<file path="config.mk">
export PLATFORM = asap7
export DESIGN_NAME = trans_feeder
export DESIGN_NICKNAME = d
export VERILOG_FILES = /design/src/rtl/trans_feeder.sv
export SDC_FILE = /design/constraint.sdc
export NUM_CORES = 1
export LEC_CHECK = 0
export BUFFER_PORTS_ARGS = -buffer_cell BUFx2_ASAP7_75t_R
export CAP_MARGIN = 20
export CORE_AREA = 3 3 41.9 49.9
export CORNER = WC
export CTS_BUF_LIST = BUFx4_ASAP7_75t_R BUFx8_ASAP7_75t_R BUFx16f_ASAP7_75t_R
export DETAILED_ROUTE_END_ITERATION = 7
export DIE_AREA = 0 0 44.9 52.9
export HOLD_SLACK_MARGIN = 5.0
export PLACE_DENSITY = 0.67
export SYNTH_ARGS = -nofsm -noshare
export SYNTH_HDL_FRONTEND = slang
export SYNTH_SLANG_ARGS = --single-unit
</file>
<file path="constraint.sdc">
# times in ps, capacitances in fF
create_clock -name clk -period 655 [get_ports clk]
set_input_delay 131 -clock clk [delete_from_list [all_inputs] [get_ports clk]]
set_output_delay 131 -clock clk [all_outputs]
set_load 10 [all_outputs]
</file>
<file path="src/rtl/trans_feeder.sv">
`default_nettype none
// ============================================================================
// Module      : trans_feeder
// Description : Queues payment transactions in a small FIFO and presents them
//               one at a time to a downstream validator through a
//               valid/ack handshake. Marks the first transaction of each
//               block with a block-start flag and counts acknowledged
//               transactions. Defining TRANS_FEEDER_TIMEOUT_EN adds a
//               timeout/retry path that briefly drops valid_o and re-presents
//               the same word when no ack_i arrives in time.
// Revision    : 1.0 - initial release
// ============================================================================
module trans_feeder #(
    parameter int FIFO_DEPTH = 8,
    parameter int TIMEOUT    = 64
) (
    input  logic         clk,
    input  logic         rst,
    input  logic [47:0]  in_sender_id,
    input  logic [47:0]  in_receiver_id,
    input  logic [21:0]  in_amount,
    input  logic         in_valid,
    output logic         in_ready,
    input  logic         block_start_i,
    output logic [127:0] data_o,
    output logic         valid_o,
    input  logic         ack_i,
    output logic [31:0]  sent_cnt_o,
    output logic [15:0]  timeout_cnt_o
);

    // ------------------------------------------------------------------------
    // Derived constants
    // ------------------------------------------------------------------------
    // Address width of the storage array; pointers carry one extra bit so
    // that full and empty can be told apart when the addresses match.
    localparam int c_addr_w  = $clog2(FIFO_DEPTH);
    localparam int c_ptr_w   = c_addr_w + 1;
    // Stored entry: {sender[47:0], receiver[47:0], amount[21:0]}
    localparam int c_entry_w = 48 + 48 + 22;
    // Registered part of the output word: entry plus the block-start flag.
    localparam int c_word_w  = c_entry_w + 1;

    localparam logic [c_ptr_w-1:0] c_ptr_one = c_ptr_w'(1);

    // FSM encoding
    localparam logic [1:0] c_idle  = 2'd0;
    localparam logic [1:0] c_send  = 2'd1;
`ifdef TRANS_FEEDER_TIMEOUT_EN
    localparam logic [1:0] c_retry = 2'd2;

    // The wait counter only has to reach TIMEOUT-1.
    localparam int                  c_wait_w   = (TIMEOUT > 1) ? $clog2(TIMEOUT) : 1;
    localparam logic [c_wait_w-1:0] c_wait_max = c_wait_w'(TIMEOUT - 1);
    localparam logic [c_wait_w-1:0] c_wait_one = c_wait_w'(1);
`endif

    // Elaboration-time guard against unusable parameter values.
    if ((FIFO_DEPTH < 2) || ((FIFO_DEPTH & (FIFO_DEPTH - 1)) != 0) || (TIMEOUT < 1)) begin : g_param_check
        $error("trans_feeder: FIFO_DEPTH must be a power of two >= 2 and TIMEOUT >= 1");
    end

    // ------------------------------------------------------------------------
    // Storage and state
    // ------------------------------------------------------------------------
    logic [c_entry_w-1:0] r_mem [FIFO_DEPTH];
    logic [c_ptr_w-1:0]   r_wr_ptr;
    logic [c_ptr_w-1:0]   r_rd_ptr;

    logic [1:0]           r_state;
    logic [c_word_w-1:0]  r_word;
    logic                 r_valid;
    logic                 r_bs_pending;
    logic [31:0]          r_sent_cnt;
    logic [15:0]          r_timeout_cnt;

`ifdef TRANS_FEEDER_TIMEOUT_EN
    logic [c_wait_w-1:0]  r_wait_cnt;
    logic                 w_expire;
`endif

    logic                 w_empty;
    logic                 w_full;
    logic                 w_push;
    logic                 w_pop;
    logic                 w_ack;
    logic [c_entry_w-1:0] w_head;

    // ------------------------------------------------------------------------
    // FIFO status and handshake qualifiers
    // ------------------------------------------------------------------------
    assign w_empty  = (r_wr_ptr == r_rd_ptr);
    assign w_full   = (r_wr_ptr[c_addr_w] != r_rd_ptr[c_addr_w]) &&
                      (r_wr_ptr[c_addr_w-1:0] == r_rd_ptr[c_addr_w-1:0]);
    assign in_ready = ~w_full;

    // in_ready is derived from the registered pointers only, so a pop in the
    // same cycle never opens a slot for a push on a full FIFO, and a push
    // into an empty FIFO is only visible to the FSM one cycle later.
    assign w_push   = in_valid & ~w_full & ~rst;
    assign w_pop    = (r_state == c_idle) & ~w_empty & ~rst;

    // An acknowledge only counts while a word is actually being presented.
    assign w_ack    = (r_state == c_send) & ack_i;

    assign w_head   = r_mem[r_rd_ptr[c_addr_w-1:0]];

`ifdef TRANS_FEEDER_TIMEOUT_EN
    // Expiry is suppressed by a simultaneous ack so the ack is honoured.
    assign w_expire = (r_state == c_send) & ~ack_i & (r_wait_cnt == c_wait_max);
`endif

    // Write accepted transactions into the storage array (no reset needed).
    always_ff @(posedge clk) begin
        if (w_push) begin
            r_mem[r_wr_ptr[c_addr_w-1:0]] <= {in_sender_id, in_receiver_id, in_amount};
        end
    end

    // Advance the write and read pointers on accepted pushes and pops.
    always_ff @(posedge clk) begin
        if (rst) begin
            r_wr_ptr <= '0;
            r_rd_ptr <= '0;
        end else begin
            if (w_push) begin
                r_wr_ptr <= r_wr_ptr + c_ptr_one;
            end
            if (w_pop) begin
                r_rd_ptr <= r_rd_ptr + c_ptr_one;
            end
        end
    end

    // Track whether the next loaded word opens a new block; a request seen
    // in the load cycle itself belongs to the following word.
    always_ff @(posedge clk) begin
        if (rst) begin
            r_bs_pending <= 1'b1;
        end else if (w_pop) begin
            r_bs_pending <= block_start_i;
        end else if (block_start_i) begin
            r_bs_pending <= 1'b1;
        end
    end

    // Presentation FSM: load from the FIFO in IDLE, hold in SEND until ack.
    always_ff @(posedge clk) begin
        if (rst) begin
            r_state <= c_idle;
            r_word  <= '0;
            r_valid <= 1'b0;
        end else begin
            case (r_state)
                c_idle: begin
                    if (w_pop) begin
                        r_word  <= {w_head, r_bs_pending};
                        r_valid <= 1'b1;
                        r_state <= c_send;
                    end else begin
                        r_valid <= 1'b0;
                    end
                end
                c_send: begin
                    if (ack_i) begin
                        r_valid <= 1'b0;
                        r_state <= c_idle;
`ifdef TRANS_FEEDER_TIMEOUT_EN
                    end else if (w_expire) begin
                        r_valid <= 1'b0;
                        r_state <= c_retry;
`endif
                    end else begin
                        r_valid <= 1'b1;
                    end
                end
`ifdef TRANS_FEEDER_TIMEOUT_EN
                c_retry: begin
                    // Re-present the unchanged word after one quiet cycle.
                    r_valid <= 1'b1;
                    r_state <= c_send;
                end
`endif
                default: begin
                    r_valid <= 1'b0;
                    r_state <= c_idle;
                end
            endcase
        end
    end

    // Count acknowledged transactions; wraps naturally at 2^32.
    always_ff @(posedge clk) begin
        if (rst) begin
            r_sent_cnt <= '0;
        end else if (w_ack) begin
            r_sent_cnt <= r_sent_cnt + 32'd1;
        end
    end

`ifdef TRANS_FEEDER_TIMEOUT_EN
    // Cycles spent in SEND without ack; restarts on every load and retry.
    always_ff @(posedge clk) begin
        if (rst) begin
            r_wait_cnt <= '0;
        end else if (w_pop || (r_state == c_retry)) begin
            r_wait_cnt <= '0;
        end else if ((r_state == c_send) && !ack_i && (r_wait_cnt != c_wait_max)) begin
            r_wait_cnt <= r_wait_cnt + c_wait_one;
        end
    end

    // Count retries, saturating at the top of the 16-bit range.
    always_ff @(posedge clk) begin
        if (rst) begin
            r_timeout_cnt <= '0;
        end else if (w_expire && (r_timeout_cnt != 16'hFFFF)) begin
            r_timeout_cnt <= r_timeout_cnt + 16'd1;
        end
    end
`else
    // Without the retry path no timeouts can occur.
    assign r_timeout_cnt = 16'd0;
`endif

    // ------------------------------------------------------------------------
    // Outputs
    // ------------------------------------------------------------------------
    assign data_o        = {r_word, 9'b0};
    assign valid_o       = r_valid;
    assign sent_cnt_o    = r_sent_cnt;
    assign timeout_cnt_o = r_timeout_cnt;

endmodule
`default_nettype wire

</file>
==> results.md, run 1 <==
| Parameter | This run |
|---|---|
| Tightest hold margin | 26.4 ps |
| Pin count of the biggest net entering global routing | 92 |
| Standard cell core area | 1800 um^2 |
| Antenna Violating Nets Remaining | 0 |
| CTS Buf Count | 60 |
| Part of the Yosys area used for sequential elements | 44.7% |
| Worst reg-to-reg path cell count | 7 |
| Die area | 2380 um^2 |
| Total Power Consumption | 4190 uW |
| Number of post-CTS setup repair buffers | 0 |
| Filler cells | 8704 |
| Post-route cell area | 757 um^2 |
| Maximum vdd ir drop | 0.00258 V |
| First DRT Iteration DRCs | 1248 |
| Number of global-route vias before repair | 43200 |
| Top cells by area, synth | DFFHQNx1 45%, AO21x1 12%, NOR2x1 10% |
| Nets | 5923 |
| Hold buffers post-CTS | 0 |
| Worst-case headroom to the max-slew limit | 2.67% |
| Die height | 52.9 um |
| Most common library cell in the layout ignoring fill and taps | DFFHQNx1 |
| TritonCTS Sinks | 1106 |
| Endpoints failing setup | 0 |
| Combinational fraction of design power | 21.9% |
| CTS root buffer | BUFx16f |
| Clock share of power | 28.4% |
| Switching fraction of total power | 28.3% |
| CTS max path bufs | 3 |
| Internal | 3000 uW |
| Clock latency at the later pin of the worst-skew pair | 134 ps |
| Element type at the critical path end | flop |
| Gpl congestion | 0.559 |
| Mapped Cells | 5806 |
| Fraction of layout cells with a size suffix above 1 | 19.3% |
| Horiz. Die Dim | 44.9 um |
| Min Tclk post-route | 632 ps |
| Post-Synthesis Mean Instance Area | 0.124 um^2 |
| Distinct cells, synth | 31 |
| TritonCTS clock tree | built |
| Area share of the largest cell type after synthesis | 44.7% |
| Measured slew at the worst slew-check pin | 311 ps |
| Count of TritonRoute iterations in the first routing pass | 5 |
| Crit path largest cell delay | 153 ps |
| Via total after detailed routing | 49000 |
| Worst min-delay path category | primary input to flop |
| Routed wire length per instance | 2.72 um |
| Wire length of the first global-routing pass | 25000 um |
| Crit path kind | flop to flop |
| Worst-case clock skew | 20.0 ps |
| Top library cells by usage in the layout, fill and taps aside | 1103 x DFFHQNx1, 992 x AO21x1, 821 x NOR2x1, 629 x INVx1, 485 x OA211x2 |
| Pre-CTS setup slack | 71.6 ps |
| Worst path cell trace | BUFx6f > BUFx2 > NAND2x1 > OA211x2 > OR3x1 > AND3x1 > AO21x1 |
| Sum of net half-perimeters after detailed placement | 10400 um |
| Slowest cell on crit path | BUFx2 |
| Number of antenna cells inserted | 0 |
| Type of element launching the critical path | flop |
| CTS-repair resized insts | 1 |
| Status | completed |
| Data arrival time of the worst path | 746 ps |
| Final worst path period share | 96.5% |
| Cell row count | 172 |
| Post-synthesis to final-layout area growth | 5.02% |
| GRT overflow | 0 |
| Drt drc | 0 |
| Post-detailed-placement cell area | 730 um^2 |
| Clock-pin slew on the worst setup and hold paths | 24 ps |
| Overall global routing resource usage | 8.24% |
| Leakage power | 9.51 uW |
| Routed vias/inst | 7.80 |
| Setup repair after global routing missed its margin | no |
| Number of I/O port buffers | 275 |
| Number of synthesis warnings | 2 |
| Initial core utilization | 40.0% |
| Number of hold-slack violations in the final timing report | 0 |
| Net load switching power | 1190 uW |
| Power density of the placed cells | 5540 nW/um^2 |
| Reported max-cap violation count | 0 |
| Largest driver fanout on the critical path | 72 |
| Mapped Area | 721 um^2 |
| Clock H-tree levels | 2 |
| Count of final max-slew check failures | 0 |
| Total I/O pin count | 301 |
| Synthesis-stage register bit count | 1106 |
| Worst Slack Setup Final | 22.8 ps |
| Required time worst endpoint | 769 ps |
| Setup_tns | 0 ps |
| DRT Wirelength | 17100 um |
| Library cell with the largest summed area after synthesis | DFFHQNx1 |
| Worst hold path cell count | 3 |
| Share of total power in sequential cells | 49.6% |
| Max Clock Freq | 1.58 GHz |
## worst max-delay path, delay by kind of cell, from the launching register on
family                 cells  cell delay (ps)
AO/OA/AOI/OAI              2              100
AND/OR/NAND/NOR            3              106
buffers and inverters      2              217
flip-flops                 1              107
## per-layer routing
layer	global-route usage [%]	wire (um)
M2	19.3	6670
M3	16.6	8090
M4	2.05	1650
M5	2.06	656
M6	0	0
M7	0	0
## power groups by stage
stage	sequential [uW]	combinational, uW	clock [uW]
final	2080	920	1190
after detailed placement	2130	918	0
after CTS	2080	923	1200
after global routing	2090	966	1250
after global placement	2130	913	0
after floorplan	2120	802	0
## path summary, 6_finish.rpt
check,start,end,slack [ps]
setup / recovery,r_rd_ptr[0]$_SDFFE_PP0P_,r_word[13]$_SDFFE_PP0P_,23
hold / removal,block_start_i,r_bs_pending$_SDFFE_PP1P_,26
setup reg to reg,r_rd_ptr[0]$_SDFFE_PP0P_,r_word[13]$_SDFFE_PP0P_,23
hold reg to reg,r_bs_pending$_SDFFE_PP1P_,r_bs_pending$_SDFFE_PP1P_,82
## synthesized netlist by cell type (all sizes together)
master     n
AND2      22
AND3     360
AND4       5
AND5       5
AO21    1054
AOI21      2
BUF      501
DFFHQN  1106
INV      633
NAND2    484
NOR2     821
NOR3       2
OA211    485
OAI21     15
OR2        6
OR3      238
OR4       20
OR5       21
TIELO      1
XNOR2     21
XOR2       4
## area by class of cell
type,instances,area [um^2],area share (%)
multi-input cells,3565,331,43.7
clock inverters,27,3.24,0.428
inverters,633,27.8,3.67
tie cells,25,1.09,0.144
flip-flops and latches,1106,323,42.6
clock buffers,85,24.0,3.17
repair buffers,409,35.0,4.62
well taps,431,12.6,1.66
## state kept, by name, indices dropped and copies added, names as in the netlist
name,cells
r_bs_pending,1
r_mem,944
r_rd_ptr,4
r_state,1
r_word,119
r_wr_ptr,4
sent_cnt_o,32
valid_o,1
## metrics by stage
step	std cells	util (%)
after floorplan	5830	-
after global placement	6169	40.5
after detailed placement	6169	40.5
after CTS	6281	42.0
after global routing	6281	42.0
final	6281	42.0
## logic make-up after synthesis
kind of cell	synth area share (%)
DFF	44.7
and+or+nand+nor	24.3
other	0.00607
AOI/OAI and AO/OA	21.0
xor gates and xnor gates	0.556
buffers and inverters	9.38
No activity file was read; power rests on OpenSTA's default activity.
==> run 2, diff against run 1 <==
--- a/config.mk
+++ b/config.mk
@@ -7,13 +7,13 @@
 export LEC_CHECK = 0
 export BUFFER_PORTS_ARGS = -buffer_cell BUFx2_ASAP7_75t_R
 export CAP_MARGIN = 20
-export CORE_AREA = 3 3 41.9 49.9
+export CORE_AREA = 3 3 36.2 43
 export CORNER = WC
 export CTS_BUF_LIST = BUFx4_ASAP7_75t_R BUFx8_ASAP7_75t_R BUFx16f_ASAP7_75t_R
 export DETAILED_ROUTE_END_ITERATION = 7
-export DIE_AREA = 0 0 44.9 52.9
+export DIE_AREA = 0 0 39.2 46
 export HOLD_SLACK_MARGIN = 5.0
-export PLACE_DENSITY = 0.67
+export PLACE_DENSITY = 0.84
 export SYNTH_ARGS = -nofsm -noshare
 export SYNTH_HDL_FRONTEND = slang
 export SYNTH_SLANG_ARGS = --single-unit
==> run 2 against run 1 <==
First-iteration DRC count is 4.0% higher. Largest power group unchanged. Critical endpoint is now r_mem[0][105]$_DFFE_PP_. Worst setup slack better by 5.3 ps. Combinational power about the same. Cell area is 0.19% lower. Sequential cell count is the same. Sequential share of layout area is 0.080 points higher. Count of clock-buffer cells in the layout down 7. Global-route usage is 1.8 points higher. Critical path depth unchanged. Worst hold slack got worse by 9.6 ps. Non-clock buffer count rose by 50. Via count is 0.67% higher.
==> results.md, run 2 (same netlist as run 1, synthesis figures left out) <==
| Parameter | This run | vs previous |
|---|---|---|
| M3 WL post-DR | 7330 um | -9.4% |
| Flip-flop count of the largest register, all copies and words added | 944 | unchanged |
| Filler cells | 6492 | -25% |
| Initial core utilization | 54.8% | +15 points |
| TritonCTS Sinks | 1106 | unchanged |
| Switching fraction of total power | 28.4% | +0.077 points |
| Worst min-delay path category | primary input to flop |  |
| Number of placed cells counting well taps | 6088 | -1.3% |
| Sum of net half-perimeters after detailed placement | 9650 um | -6.8% |
| Power density of the placed cells | 5430 nW/um^2 | -2.0% |
| Standard cell core area | 1320 um^2 | -27% |
| Overall global routing resource usage | 10.0% | +1.8 points |
| First DRT Iteration DRCs | 1298 | +4.0% |
| Required time worst endpoint | 798 ps | +29 ps |
| GRT M3 Usage | 20.0% | +3.3 points |
| Most common library cell in the layout ignoring fill and taps | DFFHQNx1 |  |
| Share of total power in sequential cells | 50.7% | +1.1 points |
| Wire length of the first global-routing pass | 23700 um | -5.3% |
| Internal reg-to-reg setup slack | 28 ps | +5 ps |
| Reported max-cap violation count | 0 | unchanged |
| Count of final max-slew check failures | 0 | unchanged |
| Min Tclk post-route | 627 ps | -5.29 ps |
| Measured slew at the worst slew-check pin | 303 ps | -8.17 ps |
| Clock share of power | 26.8% | -1.6 points |
| Total I/O pin count | 301 | unchanged |
| Pin count of the biggest net entering global routing | 95 | +3.3% |
| Type of element launching the critical path | flop |  |
| Data arrival time of the worst path | 770 ps | +24 ps |
| Maximum vdd ir drop | 0.00272 V | +5.3% |
| Final worst path period share | 95.7% | -0.81 points |
| Horiz. Die Dim | 39.2 um | -13% |
| Setup repair after global routing missed its margin | no |  |
| GRT overflow | 0 | unchanged |
| CTS root buffer | BUFx8 |  |
| Die height | 46 um | -13% |
| M2 track demand over resource | 24.1% | +4.8 points |
| Gpl congestion | 0.558 | -0.13% |
| Amount of wire on M4 after detailed routing | 2200 um | +33% |
| Clock H-tree levels | 2 | unchanged |
| DRT Wirelength | 15700 um | -7.8% |
| Combinational fraction of design power | 22.5% | +0.6 points |
| Fraction of layout cells with a size suffix above 1 | 19.9% | +0.60 points |
| Post-detailed-placement cell area | 726 um^2 | -0.50% |
| Crit path kind | flop to flop |  |
| Status | completed |  |
| Element type at the critical path end | flop |  |
| Max Clock Freq | 1.60 GHz | +0.84% |
| Filler-free cell count of the finished design | 6262 | -0.30% |
| Nets | 5970 | +0.79% |
| Worst-case clock skew | 20.8 ps | +0.783 ps |
| Number of hold-slack violations in the final timing report | 0 | unchanged |
| CTS max path bufs | 3 | unchanged |
| Via total after detailed routing | 49300 | +0.67% |
| Worst-case headroom to the max-slew limit | 5.23% | +2.6 points |
| Post-synthesis to final-layout area growth | 4.82% |  |
| M4 layer usage reported by global route | 2.69% | +0.65 points |
| Endpoints failing setup | 0 | unchanged |
| Routed wire length per instance | 2.51 um | -7.5% |
| Drt drc | 0 | unchanged |
| Clock latency at the later pin of the worst-skew pair | 164 ps | +30 ps |
| Routed vias/inst | 7.87 | +0.98% |
| Clock-pin slew on the worst setup and hold paths | 26 ps | +2 ps |
| Post-route M2 wirelength | 5770 um | -14% |
| TritonCTS clock tree | built |  |
| Cell row count | 147 | -15% |
| Largest driver fanout on the critical path | 48 | -33% |
| Busiest grt layer | M2 |  |
| Antenna Violating Nets Remaining | 0 | unchanged |
| Post-route cell area | 756 um^2 | -0.19% |
| Setup_tns | 0 ps | unchanged |
| Number of global-route vias before repair | 43900 | +1.7% |
| Count of TritonRoute iterations in the first routing pass | 4 | -1 |
| CTS Buf Count | 57 | -5.0% |
| Leakage power | 9.45 uW | -0.60% |
| Die area | 1800 um^2 | -24% |
| Number of antenna cells inserted | 0 | unchanged |
| Net load switching power | 1160 uW | -1.9% |
| Top library cells by usage in the layout, fill and taps aside | 1103 x DFFHQNx1, 992 x AO21x1, 821 x NOR2x1, 629 x INVx1, 485 x OA211x2 |  |
| Internal | 2930 uW | -2.2% |
| Number of I/O port buffers | 275 | unchanged |
[run 2: area by class of cell]
type	instances	area [um^2]	share of cell area (%)
Tie cell	25	1.09	0.145
Tap cell	368	10.7	1.42
Sequential cell	1106	323	42.7
Clock buffer	78	21.2	2.81
Inverter	633	27.8	3.68
Timing Repair Buffer	459	38.2	5.06
Clock inverter	28	3.21	0.424
Multi-Input combinational cell	3565	331	43.8
[run 2: repair_timing]
| action | CTS | global route |
|---|---|---|
| setup endpoints to repair | 1 | 0 |
| endpoints found under the hold margin | 168 | 59 |
| setup buffers | 1 | 0 |
| resized for setup | 2 | 0 |
| hold buffers | 47 | 20 |
[run 2: per-layer routing]
layer | up-vias | part of all wire (%)
M6 | 2 | 0.0064
M3 | 3280 | 47
M7 | - | 0.025
M5 | 3 | 2.8
M4 | 284 | 14
M1 | 19200 | -
M2 | 26600 | 37
[run 2: final timing paths]
kind | startpoint | end | depth (start not counted)
worst max-delay path | r_rd_ptr[2]$_SDFFE_PP0P_ | r_mem[0][105]$_DFFE_PP_ | 7
worst min-delay path | in_amount[18] | r_mem[2][18]$_DFFE_PP_ | 2
worst max register to register | r_rd_ptr[2]$_SDFFE_PP0P_ | r_mem[0][105]$_DFFE_PP_ | 7
worst min register to register | r_bs_pending$_SDFFE_PP1P_ | r_bs_pending$_SDFFE_PP1P_ | 1
[run 2: stage by stage]
step | utilization, % | worst slack [ps] | hold slack, ps | power, uW
5_1_grt | 57.4 | 18.8 | 5.04 | 4200
3_5_place_dp | 55.2 | 70.1 | 80.3 | 3040
6_report | 57.4 | 28.0 | 16.8 | 4100
4_1_cts | 57.3 | 26.3 | 5.04 | 4110
3_3_place_gp | 55.2 | 76.3 | 78.7 | 3030
2_1_floorplan | - | 139 | 77.3 | 2920
[run 2: power by group through the flow]
stage                     sequential [uW]  clock, uW  combinational, uW
after detailed placement             2130          0                912
final                                2080       1100                922
after floorplan                      2120          0                802
after CTS                            2080       1100                921
after global placement               2130          0                902
after global routing                 2090       1150                966
[run 2: worst max-delay path: stages, from the launching register on]
cell and delay, ps:
DFFHQNx3 136, XOR2x2 63, OR4x2 31, BUFx2 60
AND5x2 101, BUFx5 100, NOR2x1 41, AO21x2 44
